<file path="src/rtl/dds_sweep_ctrl.sv">
// -----------------------------------------------------------------------------
// dds_sweep_ctrl
//   Sweep sequencer for the dds_wave phase-accumulator core. It drives the
//   frequency word (k_out) from a start value towards a stop value in fixed
//   increments. Each value is held for a programmable dwell. Three run modes
//   are supported: single ramp, repeating sawtooth and continuous triangle.
//   The phase word (p_out) holds the configured offset for the whole run.
//
// Ports
//   clk, rst              rising-edge clock, synchronous active-high reset
//   cfg_valid/cfg_ready   configuration handshake; accepted only in IDLE
//   cfg_k_start/stop/step sweep bounds and increment (KW bits)
//   cfg_dwell             cycles each K is held; 0 behaves as 1
//   cfg_mode              00 single, 01 sawtooth, 10 triangle, 11 single
//   cfg_phase             phase offset presented on p_out during a run
//   start, abort          run control; abort wins over everything
//   k_out, p_out          registered words to the DDS core
//   busy                  high while ramping up or down
//   done                  one-cycle pulse at the normal end of a single sweep
//   step_tick             one-cycle pulse on every K update inside a run
// -----------------------------------------------------------------------------
module dds_sweep_ctrl #(
  parameter int KW = 32,
  parameter int PW = 11,
  parameter int DW = 16
) (
  input  logic          clk,
  input  logic          rst,
  input  logic          cfg_valid,
  output logic          cfg_ready,
  input  logic [KW-1:0] cfg_k_start,
  input  logic [KW-1:0] cfg_k_stop,
  input  logic [KW-1:0] cfg_k_step,
  input  logic [DW-1:0] cfg_dwell,
  input  logic [1:0]    cfg_mode,
  input  logic [PW-1:0] cfg_phase,
  input  logic          start,
  input  logic          abort,
  output logic [KW-1:0] k_out,
  output logic [PW-1:0] p_out,
  output logic          busy,
  output logic          done,
  output logic          step_tick
);

  localparam logic [1:0] S_IDLE = 2'd0;
  localparam logic [1:0] S_UP   = 2'd1;
  localparam logic [1:0] S_DOWN = 2'd2;

  localparam logic [1:0] MODE_SAW = 2'b01;
  localparam logic [1:0] MODE_TRI = 2'b10;

  logic [1:0]    state_q,     state_d;
  logic [KW-1:0] k_q,         k_d;
  logic [PW-1:0] p_q,         p_d;
  logic          busy_q,      busy_d;
  logic          done_q,      done_d;
  logic          tick_q,      tick_d;
  logic [DW-1:0] dwell_cnt_q, dwell_cnt_d;

  // Shadow configuration captured on the handshake.
  logic [KW-1:0] start_q, start_d;
  logic [KW-1:0] stop_q,  stop_d;
  logic [KW-1:0] step_q,  step_d;
  logic [DW-1:0] dwell_q, dwell_d;
  logic [1:0]    mode_q,  mode_d;
  logic [PW-1:0] phase_q, phase_d;

  logic          cfg_fire;
  logic [KW-1:0] eff_start;
  logic [PW-1:0] eff_phase;
  logic [DW-1:0] dwell_eff;
  logic          dwell_end;
  logic          degenerate;
  logic          is_single;
  logic [KW:0]   up_sum;
  logic [KW:0]   start_sum;
  logic [KW:0]   down_diff;
  logic [KW-1:0] up_next;
  logic [KW-1:0] up_from_start;
  logic [KW-1:0] down_next;

  assign cfg_ready = (state_q == S_IDLE) & ~rst;
  assign cfg_fire  = cfg_valid & cfg_ready;

  // A start in the same cycle as a handshake uses the words being loaded.
  assign eff_start = cfg_fire ? cfg_k_start : start_q;
  assign eff_phase = cfg_fire ? cfg_phase   : phase_q;

  assign dwell_eff  = (dwell_q == '0) ? DW'(1) : dwell_q;
  assign dwell_end  = (dwell_cnt_q == dwell_eff - DW'(1));
  assign degenerate = (step_q == '0) || (start_q >= stop_q);
  assign is_single  = (mode_q != MODE_SAW) && (mode_q != MODE_TRI);

  // One extra bit on the sum/difference so a carry or borrow is seen as out of
  // range and clamps instead of wrapping around the K word.
  assign up_sum        = {1'b0, k_q} + {1'b0, step_q};
  assign start_sum     = {1'b0, start_q} + {1'b0, step_q};
  assign down_diff     = {1'b0, k_q} - {1'b0, step_q};
  assign up_next       = (up_sum > {1'b0, stop_q}) ? stop_q : up_sum[KW-1:0];
  assign up_from_start = (start_sum > {1'b0, stop_q}) ? stop_q : start_sum[KW-1:0];
  assign down_next     = (down_diff[KW] || (down_diff[KW-1:0] < start_q)) ?
                         start_q : down_diff[KW-1:0];

  // NOTE: every signal written here gets a default first, so no path leaves it
  // unassigned and no latch is inferred.
  always_comb begin
    state_d     = state_q;
    k_d         = k_q;
    p_d         = p_q;
    busy_d      = busy_q;
    done_d      = 1'b0;
    tick_d      = 1'b0;
    dwell_cnt_d = dwell_cnt_q;
    start_d     = start_q;
    stop_d      = stop_q;
    step_d      = step_q;
    dwell_d     = dwell_q;
    mode_d      = mode_q;
    phase_d     = phase_q;

    if (cfg_fire) begin
      start_d = cfg_k_start;
      stop_d  = cfg_k_stop;
      step_d  = cfg_k_step;
      dwell_d = cfg_dwell;
      mode_d  = cfg_mode;
      phase_d = cfg_phase;
    end

    if (abort) begin
      state_d = S_IDLE;
      k_d     = '0;
      busy_d  = 1'b0;
    end else begin
      case (state_q)
        S_IDLE: begin
          if (start) begin
            k_d         = eff_start;
            p_d         = eff_phase;
            dwell_cnt_d = '0;
            busy_d      = 1'b1;
            state_d     = S_UP;
          end
        end
        S_UP: begin
          if (!dwell_end) begin
            dwell_cnt_d = dwell_cnt_q + DW'(1);
          end else begin
            dwell_cnt_d = '0;
            if (degenerate || ((k_q == stop_q) && is_single)) begin
              state_d = S_IDLE;
              busy_d  = 1'b0;
              done_d  = 1'b1;
            end else if (k_q != stop_q) begin
              k_d    = up_next;
              tick_d = 1'b1;
            end else if (mode_q == MODE_SAW) begin
              k_d    = start_q;
              tick_d = 1'b1;
            end else begin
              k_d     = down_next;
              state_d = S_DOWN;
              tick_d  = 1'b1;
            end
          end
        end
        S_DOWN: begin
          if (!dwell_end) begin
            dwell_cnt_d = dwell_cnt_q + DW'(1);
          end else begin
            dwell_cnt_d = '0;
            tick_d      = 1'b1;
            if (k_q != start_q) begin
              k_d = down_next;
            end else begin
              k_d     = up_from_start;
              state_d = S_UP;
            end
          end
        end
        default: begin
          state_d = S_IDLE;
          busy_d  = 1'b0;
        end
      endcase
    end
  end

  // NOTE: state is updated with non-blocking assignments so every flop samples
  // the values from before the edge, independent of statement order.
  always_ff @(posedge clk) begin
    if (rst) begin
      state_q     <= S_IDLE;
      k_q         <= '0;
      p_q         <= '0;
      busy_q      <= 1'b0;
      done_q      <= 1'b0;
      tick_q      <= 1'b0;
      dwell_cnt_q <= '0;
      start_q     <= '0;
      stop_q      <= '0;
      step_q      <= '0;
      dwell_q     <= '0;
      mode_q      <= '0;
      phase_q     <= '0;
    end else begin
      state_q     <= state_d;
      k_q         <= k_d;
      p_q         <= p_d;
      busy_q      <= busy_d;
      done_q      <= done_d;
      tick_q      <= tick_d;
      dwell_cnt_q <= dwell_cnt_d;
      start_q     <= start_d;
      stop_q      <= stop_d;
      step_q      <= step_d;
      dwell_q     <= dwell_d;
      mode_q      <= mode_d;
      phase_q     <= phase_d;
    end
  end

  assign k_out     = k_q;
  assign p_out     = p_q;
  assign busy      = busy_q;
  assign done      = done_q;
  assign step_tick = tick_q;

endmodule

</file>
<file path="config.mk">
export PLATFORM = ihp-sg13g2
export DESIGN_NAME = dds_sweep_ctrl
export DESIGN_NICKNAME = d
export VERILOG_FILES = /design/src/rtl/dds_sweep_ctrl.sv
export SDC_FILE = /design/constraint.sdc
export NUM_CORES = 1
export LEC_CHECK = 0
export BUFFER_PORTS_ARGS = -buffer_cell sg13g2_buf_2
export CORE_MARGIN = 25
export CORE_UTILIZATION = 45
export DETAILED_ROUTE_END_ITERATION = 7
export RECOVER_POWER = 100
export SYNTH_ARGS = -nofsm -noshare
export SYNTH_HDL_FRONTEND = slang
export SYNTH_SLANG_ARGS = --single-unit
export TNS_END_PERCENT = 10
</file>
<file path="constraint.sdc">
create_clock -name clk -period 3.3 [get_ports clk]
set_clock_uncertainty 0.15 [all_clocks]
set_input_delay 0.495 -clock clk [delete_from_list [all_inputs] [get_ports clk]]
set_output_delay 0.495 -clock clk [all_outputs]
set_load 0.05 [all_outputs]
</file>
### Word-level counts from Yosys, hierarchy flattened

Cells that the tools add are included.

| storage, ports and cells | value |
|---|---|
| flip-flop bits (word level) | 189 |
| bits of input ports | 130 |

| cells by class | value |
|---|---|
| mux-type cells | 34 |
| reduce and logical (&&, ||, !) cells | 18 |
| $lt $le $gt $ge | 4 |
| $add $sub $neg | 5 |
| equality and inequality tests | 17 |
| bitwise operators | 7 |

Operator list:

| operator | number |
|---|---|
| 32-bit 2-to-1 mux | 11 |
| 32-bit one-hot mux with 3 select lines | 1 |
| 32-bit by 32-bit adder with 33-bit output | 2 |
| 33-bit by 32-bit greater-than comparator with 1-bit output | 2 |
| 32-bit != test | 2 |
| 16-bit 2-to-1 mux | 3 |
| 32-bit by 32-bit subtractor with 33-bit output | 1 |
| 32-bit == test | 1 |
| 32-bit greater-or-equal comparator | 1 |
| 32-bit zero test | 1 |
| 32-bit less-than comparator | 1 |
| 16-bit one-hot mux with 2 select lines | 1 |
| 16-bit by 1-bit adder with 16-bit output, second input constant | 1 |
| 16-bit == test | 1 |
| 16-bit zero test | 1 |
| 16-bit by 1-bit subtractor with 16-bit output, second input constant | 1 |
| 2-bit 2-to-1 mux | 7 |
| 2-bit != test, second input constant | 7 |
| 11-bit 2-to-1 mux | 1 |
| 1-bit 2-to-1 mux | 7 |
| 3-bit != test, second input constant | 2 |
| 2-bit one-hot mux with 3 select lines | 1 |
| 3-bit AND reduction | 2 |
| 6-bit AND reduction | 1 |
| 16 further kinds | 26 |

### Logic depth before layout (Yosys ltp)

Gate-level depths: netlist (run 1).

| depth | value |
|---|---|
| depth after elaboration | 9 |
| gate-level depth with buffers | 31 |
| mapped depth without buffers | 19 |

### Worst setup path after synthesis (run 1)

OpenSTA, ideal clock, no wires.

| path | value |
|---|---|
| path kind | flip-flop to flip-flop |
| start | register k_q[0] (netlist: k_out[0]) |
| end | register k_q[27] (netlist: k_out[27]) |
| arrival time | 3,567 ps |
| period minus slack after synthesis | 3,854 ps |
| cell stages (with the launch flop) | 31 |
| required time | 3,013 ps |
| buffers on the path | 11 |
| path slack | -554 ps |
| cell sequence | dfrbpq_1 > buf_4 > a22oi_1 > buf_4 > o21ai_1 > buf_4 > a21o_1 > buf_8 > a221oi_1 > buf_4 > or3_2 > buf_8 > a221oi_1 > buf_4 > or4_1 > buf_2 > nand4_1 > a22oi_1 > buf_2 > o21ai_1 > a21oi_1 > xnor2_1 > a21oi_1 > a21o_1 > or4_1 > nand4_1 > buf_4 > buf_16 > mux2_1 > a221oi_1 > a221oi_1 |

| on the way | value |
|---|---|
| word-level cells in the longest chain between the ends | 9 |
| elaborated cells between the ends (all ways) | 21 |

Ends and longest elaborated chain:

| what | line | source |
|---|---|---|
| start, declared | 54 | `logic [KW-1:0] k_q, k_d;` |
| start signal, assigned | 209 | `k_q <= k_d;` |
| 32-bit by 32-bit subtractor with 33-bit output | 99 | `assign down_diff = {1'b0, k_q} - {1'b0, step_q};` |
| 32-bit less-than comparator | 102 | `assign down_next = (down_diff[KW] \|\| (down_diff[KW-1:0] < start_q)) ?` |
| 1-bit logical OR | 102 |  |
| 32-bit 2-to-1 mux | 102 |  |
| 32-bit 2-to-1 mux | 158 | `end else if (mode_q == MODE_SAW) begin` |
| 32-bit 2-to-1 mux | 155 | `end else if (k_q != stop_q) begin` |
| 32-bit 2-to-1 mux | 151 | `if (degenerate \|\| ((k_q == stop_q) && is_single)) begin` |
| 32-bit 2-to-1 mux | 147 | `if (!dwell_end) begin` |
| 32-bit one-hot mux with 3 select lines | 136 | `case (state_q)` |

Parallel ways exist; a longest one is shown, timed or not. The select of a mux whose other input is x is not followed.
A chain may end at the register's enable or synchronous reset.

### Worst setup path in the final report (run 1)

| path | value |
|---|---|
| start | register step_q[1] |
| end | register k_q[28] (netlist: k_out[28]) |

| on the way | value |
|---|---|
| word-level cells in the longest chain between the ends | 9 |
| elaborated cells between the ends (all ways) | 22 |

Ends and longest elaborated chain:

| what | line | source |
|---|---|---|
| start, declared | 64 | `logic [KW-1:0] step_q, step_d;` |
| start signal, assigned | 217 | `step_q <= step_d;` |
| 32-bit by 32-bit subtractor with 33-bit output | 99 |  |
| 32-bit less-than comparator | 102 |  |
| 1-bit logical OR | 102 |  |
| 32-bit 2-to-1 mux | 102 |  |
| 32-bit 2-to-1 mux | 158 |  |
| 32-bit 2-to-1 mux | 155 |  |
| 32-bit 2-to-1 mux | 151 |  |
| 32-bit 2-to-1 mux | 147 |  |
| 32-bit one-hot mux with 3 select lines | 136 |  |

Parallel ways exist; a longest one is shown, timed or not. The select of a mux whose other input is x is not followed.

==> results of run 1 <==
## worst reg2reg max path, stage by stage, from the launching register on
cell and delay (ns):
dfrbpq_1 0.19, a22oi_1 0.15, o21ai_1 0.14, a21o_1 0.17, a221oi_1 0.17, buf_2 0.15
buf_2 0.11, o21ai_1 0.11, xnor2_1 0.16, buf_1 0.10, or4_1 0.24, nand4_1 0.07
a221oi_1 0.11, buf_2 0.12, or4_1 0.22, a21oi_1 0.11, a221oi_1 0.09, o21ai_1 0.10
buf_2 0.12, a22oi_1 0.12, o21ai_1 0.11, nand4_1 0.17, buf_2 0.14, buf_16 0.09
buf_1 0.07, mux2_1 0.13, a221oi_1 0.19, a221oi_1 0.11
## power by group
part / switching, mW / internal, mW
Sequential: 0.0950 / 3.27
Clock: 0.964 / 2.17
Combinational: 2.14 / 1.75
## registers in the layout, indices dropped and copies added (netlist names), 11 cells and up
| signal | cells |
|---|---|
| k_out | 32 |
| start_q | 32 |
| step_q | 32 |
| stop_q | 32 |
| dwell_cnt_q | 16 |
| dwell_q | 16 |
| p_out | 11 |
| phase_q | 11 |
## path summary, 6_finish.rpt
kind	to	slack (ns)	startpoint	cells after the start
worst max-delay path	k_out[28]	-0.75	step_q[1]	27
worst min-delay path	p_out[0]	0.16	p_out[0]	2
worst max register to register	k_out[28]	-0.75	step_q[1]	27
worst min register to register	p_out[0]	0.16	p_out[0]	2
## per-layer routing
layer | GRT usage, % | routed length [um]
Metal5 | 0.110 | 627
Metal4 | 0.742 | 12500
Metal3 | 23.5 | 64500
Metal2 | 30.3 | 57300
## kinds of logic after synthesis
| group | share of synthesized area (%) |
|---|---|
| other | 0.0172 |
| and+or+nand+nor | 30.3 |
| buffers and inverters | 11.3 |
| AOI/OAI and AO/OA | 21.5 |
| muxes | 5.45 |
| xor gates and xnor gates | 9.51 |
| DFF | 21.9 |
## stage by stage
stage / worst slack [ns] / cell area, um2 / hold WS, ns
finish: -0.747 / 53000 / 0.161
global route: -0.942 / 53000 / 0.0993
CTS: -0.634 / 52900 / 0.108
detailed placement: -0.954 / 50200 / 0.157
global placement: -0.892 / 50200 / 0.152
floorplan: -0.398 / 43700 / 0.143
## repair_timing
| item | CTS | global route |
|---|---|---|
| setup buffers | 31 | 17 |
| resized for setup | 41 | 14 |
| pin swaps | 45 | 37 |
| hold endpoints to repair | 0 | 0 |
| setup endpoints to repair | 32 | 32 |
## area by class of cell
| type | count | area (um2) | share of cell area (%) |
|---|---|---|---|
| Multi-Input combinational cell | 2690 | 28400 | 53.5 |
| Timing Repair Buffer | 1363 | 11000 | 20.7 |
| Sequential cell | 189 | 9280 | 17.5 |
| Clock buffer | 52 | 2240 | 4.23 |
| Tie cell | 189 | 1370 | 2.59 |
| Inverter | 135 | 735 | 1.39 |
| Clock inverter | 3 | 16.3 | 0.0308 |
## cells in the final DEF (no fill, tap or decap), types with 38 or more instances in the layout
master / Yosys / final
buf_1: 289 / 1053
nand2_1: 333 / 333
o21ai_1: 312 / 312
buf_2: 79 / 262
nor2_1: 242 / 240
xnor2_1: 210 / 210
a21oi_1: 211 / 202
tiehi: 1 / 189
dfrbpq_1: 189 / 177
nor3_1: 172 / 166
a221oi_1: 141 / 141
inv_1: 135 / 138
mux2_1: 127 / 126
nand3_1: 125 / 125
a21o_1: 123 / 122
nand2b_1: 109 / 108
nor2b_1: 90 / 90
nand4_1: 72 / 72
xor2_1: 67 / 67
nor4_1: 69 / 64
a22oi_1: 62 / 62
and2_1: 58 / 58
buf_16: 2 / 52
or2_1: 39 / 38
==> results.toml, run 1 <==
[worst_setup_path]
cp-start-kind = "flip-flop"
worstPathArrival_ns = 4.07
crit_family = "compound AO/OA/AOI/OAI gates"
required_ns = 3.32
crit_fanout = 8
criticalPathCategory = "flip-flop to flip-flop"
crit_path_end_kind = "flip-flop"
crit_buf_inv = 8
slowest_delay_ns = 0.24
cp_slowest_cell = "or4_1"

[clocking]
clockBufferDepth = 3
cts_hold_buf = 0
numCtsBuffers = 49
cts_tree = "done"
clock_latency_ns = 0.32
clockRootBuffer = "buf_16"
path_clk_slew_ns = 0.03
cts-htree-levels = 5
clkSinkCount = 189

[yosys]
synth.most_common_cell = "nand2_1"
synth_top_cell_by_area = "dfrbpq_1"
synth_top_area_share_pct = 21.9
ys.warnings.count = 1
synth-seq-cells = 189
synth_area_um2 = 42300
yosysSeqAreaShare_pct = 21.9
avgSynthCellArea_um2 = 12.2
synthTopCellsByCount = "nand2_1 (333), o21ai_1 (312), buf_1 (289)"
synth.area.top_cells = "dfrbpq_1 (22%), xnor2_1 (7.2%), o21ai_1 (6.7%), nand2_1 (5.7%), mux2_1 (5.5%)"
synth_top_flop_cell = "dfrbpq_1"
postSynthCellCount = 3451
yosysUniqueCellTypes = 38

[sta]
drv_fanout = 1
fin_crit_sh_pct = 123
fmax_mhz = 247
setup_ws_ns = -0.747
worst_pin_slew_ns = 0.559
fin_tns_setup_ns = -20.50
finalMaxSlewViolations = 0
setup_viol = 32
rsz0062_at_grt = "true"
slew_headroom_pct = 77.7
hold_viol = 0
finalCriticalPeriod_ns = 4.05

[floorplan]
coreArea_um2 = 92500
die_x_um = 356
rows = 80
die_height_um = 356
start_util_pct = 45.7
dieArea_um2 = 127000
n_tap_cell = 0
top_level_ports = 177

[route]
drt_iter0_drc = 2259
wl_um = 135000
vias_per_cell = 6.32
wl_per_cell_um = 29.2
num_vias = 29223
drc = 0
firstDrtPassIters = 5
ant_nets = 0

[worst_hold_path]
hp-class = "flip-flop to flip-flop"

[power]
p_per_area_nw_per_um2 = 196
ir_drop_mv = 5.22
power.leakage_nw = 2670
finalPower_mw = 10.4

[cells_and_area]
finish.utilization_pct = 57.4
fillers = 5605
layout.cells.non_filler = 4621
diodes = 0
drive_gt1_share_pct = 9.18
final_nets = 4747
area_growth_pct = 25.5

[placement]
portBuffers = 176
dp_cells = 4520
place_congestion = 0.584
hpwl_um = 112000

[global_route]
grt.total_usage_pct = 13.5
grt_pass1_wl_um = 198000
grt_max_degree = 17
grt_pass1_vias = 27980
grt_overflow = 0
antenna_found_initial = 0

[run_status]
violations = "max-fanout violations, negative setup slack"
outcome = "complete, but fails checks"

[job]
max_cap_viol_count = 0
(Power assumes the default switching activity.)
==> inputs of run 2 (changes only) <==
--- a/config.mk
+++ b/config.mk
@@ -10,6 +10,7 @@
 export CORE_UTILIZATION = 45
 export DETAILED_ROUTE_END_ITERATION = 7
 export RECOVER_POWER = 100
+export REMOVE_ABC_BUFFERS = 1
 export SYNTH_ARGS = -nofsm -noshare
 export SYNTH_HDL_FRONTEND = slang
 export SYNTH_SLANG_ARGS = --single-unit
==> run 2 against run 1 <==
Compared with the run above:
- the run still ends with max-fanout violations, negative setup slack unresolved
- critical path depth is the same
- sequential cell count is the same
- clock-buffer cell count shrank 3
- cell area grew 0.13%
- combinational power is essentially flat
- sequential power is essentially flat
- sequential share of layout area is essentially flat
- clock power shrank 1%
==> results.toml, run 2 (synthesized netlist as in run 1, its figures left out) <==
[worst_setup_path]
crit_buf_inv = 8
cp_slowest_cell = "dfrbpq_1"
criticalPathCategory = "flip-flop to flip-flop"
crit_family = "simple AND/OR/NAND/NOR gates"
slowest_delay_ns = 0.26
crit_path_end_kind = "flip-flop"
worstPathArrival_ns = 4.21
cp-start-kind = "flip-flop"
crit_fanout = 8
required_ns = 3.34

[sta]
setup_viol = 32
rsz0062_at_grt = "true"
drv_fanout = 1
fin_tns_setup_ns = -23.60
finalCriticalPeriod_ns = 4.17
slew_headroom_pct = 78.9
fin_crit_sh_pct = 126
hold_viol = 0
setup_ws_ns = -0.866
fmax_mhz = 240
finalMaxSlewViolations = 0
worst_pin_slew_ns = 0.528

[route]
ant_nets = 0
wl_um = 133000
vias_per_cell = 6.24
highest_layer = "Metal5"
wl_metal2_um = 59000
wl_metal3_um = 60400
drt_iter0_drc = 2531
firstDrtPassIters = 8
wl_per_cell_um = 28.6
route.metal4.wl_um = 11800
num_vias = 28878
drc = 0

[run_status]
outcome = "complete, but fails checks"
violations = "max-fanout violations, negative setup slack"

[power]
ir_drop_mv = 6.78
p_per_area_nw_per_um2 = 195
power.leakage_nw = 2690

[placement]
hpwl_um = 111000
place_congestion = 0.572
portBuffers = 176
place_area_um2 = 50600

[clocking]
path_clk_slew_ns = 0.03
clock_latency_ns = 0.33
numCtsBuffers = 49
cts_hold_buf = 0
cts-htree-levels = 5
clkSinkCount = 189
clockBufferDepth = 3
cts_tree = "done"
clockRootBuffer = "buf_16"

[floorplan]
rows = 80
top_level_ports = 177
die_x_um = 356
dieArea_um2 = 127000
coreArea_um2 = 92500
die_height_um = 356
start_util_pct = 45.7
n_tap_cell = 0

[cells_and_area]
diodes = 0
final_cell_mix = "buf_1 (1069), nand2_1 (333), o21ai_1 (312)"
final_nets = 4758
final_area_um2 = 53100
area_growth_pct = 25.7
final_common_cell = "buf_1"
finish.utilization_pct = 57.4
drive_gt1_share_pct = 8.66

[global_route]
grt.total_usage_pct = 13.4
grt_overflow = 0
grt_max_degree = 17
antenna_found_initial = 0
grt_pass1_wl_um = 197000
grt_pass1_vias = 27977

[worst_hold_path]
hp-class = "flip-flop to flip-flop"

[job]
max_cap_viol_count = 0
## run 2: cell count changes in the layout (fill, tap and decap cells not counted), moves of 2 or more
cell,delta
buf_1,+16
dfrbpq_1,+7
nor4_1,+2
buf_8,+13
buf_4,-6
dfrbpq_2,-7
nor4_2,-2
buf_2,-13
buf_16,-2
## run 2: final timing paths
path,cells after the start,slack [ns],endpoint,start
worst min register to register,2,0.16,p_out[7],p_out[7]
worst max register to register,27,-0.87,k_out[29],step_q[5]
worst min-delay path,2,0.16,p_out[7],p_out[7]
worst max-delay path,27,-0.87,k_out[29],step_q[5]
## run 2: timing repair
item	in CTS	in global routing
gates cloned	0	0
setup endpoints to repair	32	32
gates resized for setup	23	12
pin swaps	48	41
endpoints found under the hold margin	0	0
setup buffers	25	10
## run 2: per-stage QoR
step	power [mW]	setup slack [ns]	hold slack [ns]	cells
after floorplan	5.51	-2.05	0.142	3203
after CTS	10.3	-0.666	0.115	4620
after global routing	10.8	-1.05	0.0116	4629
after global placement	7.09	-0.949	0.151	4543
after detailed placement	7.13	-1.00	0.156	4544
final	10.4	-0.866	0.158	4629
## run 2: routing by layer
layer	track usage [%]	up-vias
Metal5	0.338	-
Metal3	22.1	1401
Metal2	30.8	13070
Metal1	-	14325
Metal4	1.06	82
## run 2: power by group
group | internal (mW) | total, mW | switching [mW]
logic | 1.78 | 3.91 | 2.13
registers | 3.26 | 3.37 | 0.102
clock network | 2.16 | 3.09 | 0.931
## run 2: layout make-up
type                    count  area (um2)
multi-input cells        2690       28300
fillers                  5521       39400
inverters                 135         735
tie cells                 189        1370
clock buffers              49        2220
repair buffers           1374       11200
flip-flops and latches    189        9270
clock inverters             3        16.3
## run 2: tightest hold or removal path, cell delays in order, from the launching register on
cell      delay (ns)
dfrbpq_1        0.17
nor2_1          0.06
nor3_1          0.04
==> inputs of run 3 (changes only) <==
--- a/config.mk
+++ b/config.mk
@@ -5,10 +5,12 @@
 export SDC_FILE = /design/constraint.sdc
 export NUM_CORES = 1
 export LEC_CHECK = 0
+export ABC_AREA = 1
 export BUFFER_PORTS_ARGS = -buffer_cell sg13g2_buf_2
 export CORE_MARGIN = 25
 export CORE_UTILIZATION = 45
 export DETAILED_ROUTE_END_ITERATION = 7
+export PLACE_DENSITY = 0.65
 export RECOVER_POWER = 100
 export REMOVE_ABC_BUFFERS = 1
 export SYNTH_ARGS = -nofsm -noshare
==> run 3 against run 2 <==
Compared with the run above:
- the flow still finishes with violations (max-fanout violations, negative setup slack)
- sequential power rose by 5%
- setup slack got worse by 0.083 ns
- maximum frequency fell by 1.9%
- core utilization fell by 2.4 points
- critical path depth rose by 19
- sequential cell count did not move
- via count fell by 18%
- die area fell by 12%
- cell area fell by 18%
==> results.toml, run 3 <==
[run_status]
outcome = "complete, but fails checks"
violations = "max-fanout violations, negative setup slack"

[global_route]
grt_pass1_vias = 22658
grt_pass1_wl_um = 161000
grt_max_degree = 17
antenna_found_initial = 0
grt.total_usage_pct = 12.6
grt_overflow = 0

[clocking]
cts-htree-levels = 5
clock_latency_ns = 0.31
numCtsBuffers = 49
clockRootBuffer = "buf_16"
clockBufferDepth = 3
cts_tree = "done"
clkSinkCount = 189
path_clk_slew_ns = 0.02

[floorplan]
rows = 74
coreArea_um2 = 79500
n_tap_cell = 0
top_level_ports = 177
start_util_pct = 45.9
die_x_um = 335
die_height_um = 335
dieArea_um2 = 112000

[worst_setup_path]
reg2reg_to = "k_out[13]"
rr_startpoint = "step_q[1]"
reg2reg_setup_slack_ns = -0.95
slowest_delay_ns = 0.20
cp_common_cell = "buf_1"
cp-start-kind = "flip-flop"
rr_worst_depth = 46
crit_fanout = 8
cp-endpoint = "k_out[13]"
required_ns = 3.34
crit_path_end_kind = "flip-flop"
worstPathArrival_ns = 4.29
cp_slowest_cell = "dfrbpq_2"
crit_path_start = "step_q[1]"
criticalPathCategory = "flip-flop to flip-flop"

[sta]
finalCriticalPeriod_ns = 4.25
setup_ws_ns = -0.948
fin_tns_setup_ns = -28.14
drv_fanout = 1
setup_viol = 32
rsz0062_at_grt = "true"
finalMaxSlewViolations = 0
fin_crit_sh_pct = 129
hold_ws_ns = 0.156
hold_viol = 0
worst_pin_slew_ns = 0.368
slew_headroom_pct = 85.3
fmax_mhz = 235

[placement]
dp_cells = 3804
place_area_um2 = 40300
hpwl_um = 89600
portBuffers = 176
place_congestion = 0.554

[route]
num_vias = 23761
wl_metal3_um = 48000
drt_iter0_drc = 1890
wl_metal2_um = 49500
firstDrtPassIters = 5
drc = 0
vias_per_cell = 5.96
wl_um = 109000
ant_nets = 0
route.metal4.wl_um = 10400
wl_per_cell_um = 27.3

[yosys]
synth_top_area_share_pct = 25.4
yosysSeqAreaShare_pct = 25.4
synth_area_um2 = 36400
postSynthCellCount = 3113
synthTopCellsByCount = "nand2_1 (600), nand3_1 (300), a21oi_1 (267)"
synth_top_flop_cell = "dfrbpq_1"
synth.most_common_cell = "nand2_1"
avgSynthCellArea_um2 = 11.7
synth-seq-cells = 189
yosysUniqueCellTypes = 36
ys.warnings.count = 1
synth_top_cell_by_area = "dfrbpq_1"
synth.area.top_cells = "dfrbpq_1 (25%), nand2_1 (12%), nand3_1 (7.5%), a21oi_1 (6.6%), buf_8 (6.6%)"

[cells_and_area]
fillers = 4810
drive_gt1_share_pct = 15.5
area_growth_pct = 19.9
final_nets = 4115
finish.utilization_pct = 55.0
final_common_cell = "buf_1"
final_cell_mix = "buf_1 (690), nand2_1 (595), nand3_1 (300)"
diodes = 0
layout.cells.non_filler = 3986
final_area_um2 = 43700

[job]
max_cap_viol_count = 0

[power]
power.leakage_nw = 2450
ir_drop_mv = 11.3
p_per_area_nw_per_um2 = 265

[worst_hold_path]
hp-class = "flip-flop to flip-flop"
hold_path.startpoint = "dwell_q[13]"
[run 3: cell types whose count changed in the layout (fill, tap and decap cells not counted), sizes merged, moves of 49 or more]
cell    previous run  this run
a21o             123         8
a21oi            215       268
inv              138       347
nor3             176        29
o21ai            312       233
nand2b           109        60
a221oi           141         5
mux2             127         0
buf             1423       944
nand3            125       300
xnor2            210        87
nand2            335       772
[run 3: report_power, final]
part / switching [mW] / internal (mW) / total (mW)
Combinational: 2.95 / 2.02 / 4.96
Clock: 0.921 / 2.15 / 3.08
Sequential: 0.187 / 3.36 / 3.55
[run 3: per-layer routing]
layer   vias to the layer above  track usage (%)  share of wire [%]
Metal1                    11672                -                  -
Metal4                       50             1.02                9.6
Metal5                        -            0.140               0.67
Metal2                    10673             30.0                 46
Metal3                     1366             20.2                 44
[run 3: what timing repair did]
action                                  4_1_cts  5_1_grt
hold buffers                                  0        0
pin swaps                                    15       24
endpoints found under the setup margin       32       50
setup buffers                               108       22
gates resized for setup                      26       28
[run 3: worst max-delay path, delay by kind of cell (launching register included)]
kind                      cells  cell delay, ns
xor gates and xnor gates      1            0.08
buffers and inverters        27            2.02
AOI/OAI and AO/OA             1            0.10
DFF                           1            0.20
and+or+nand+nor              17            1.55
[run 3: worst min-delay path by stage]
stage	slack (ns)	cells past startpoint	to
2_1_floorplan	0.13	2	dwell_q[13]
3_3_place_gp	0.14	2	busy
3_5_place_dp	0.14	2	busy
4_1_cts	0.14	3	dwell_q[7]
5_1_grt	0.15	3	step_q[0]
6_report	0.16	2	dwell_q[13]
[run 3: logic make-up (layout without fill, tap and decap cells)]
family | after synthesis | in the layout | synth area share [%]
other cells | 1 | 189 | 0.0199
xor+xnor | 136 | 136 | 5.42
compound gates | 570 | 570 | 14.6
simple gates | 1611 | 1611 | 37.8
flops | 189 | 189 | 25.4
buf+inv | 606 | 1291 | 16.7
[run 3: layout make-up]
| class | instances | area [um2] | area share, % |
|---|---|---|---|
| inverters | 344 | 2100 | 4.80 |
| clock inverters | 3 | 16.3 | 0.0374 |
| multi-input cells | 2317 | 21200 | 48.5 |
| repair buffers | 895 | 7560 | 17.3 |
| clock buffers | 49 | 2220 | 5.08 |
| tie cells | 189 | 1370 | 3.14 |
| flip-flops and latches | 189 | 9270 | 21.2 |
[run 3: metrics by stage]
step	total power, mW	setup WS [ns]
global placement	8.16	-1.03
detailed placement	8.24	-1.11
CTS	11.5	-0.809
floorplan	6.27	-2.14
global route	12.2	-1.23
finish	11.6	-0.948
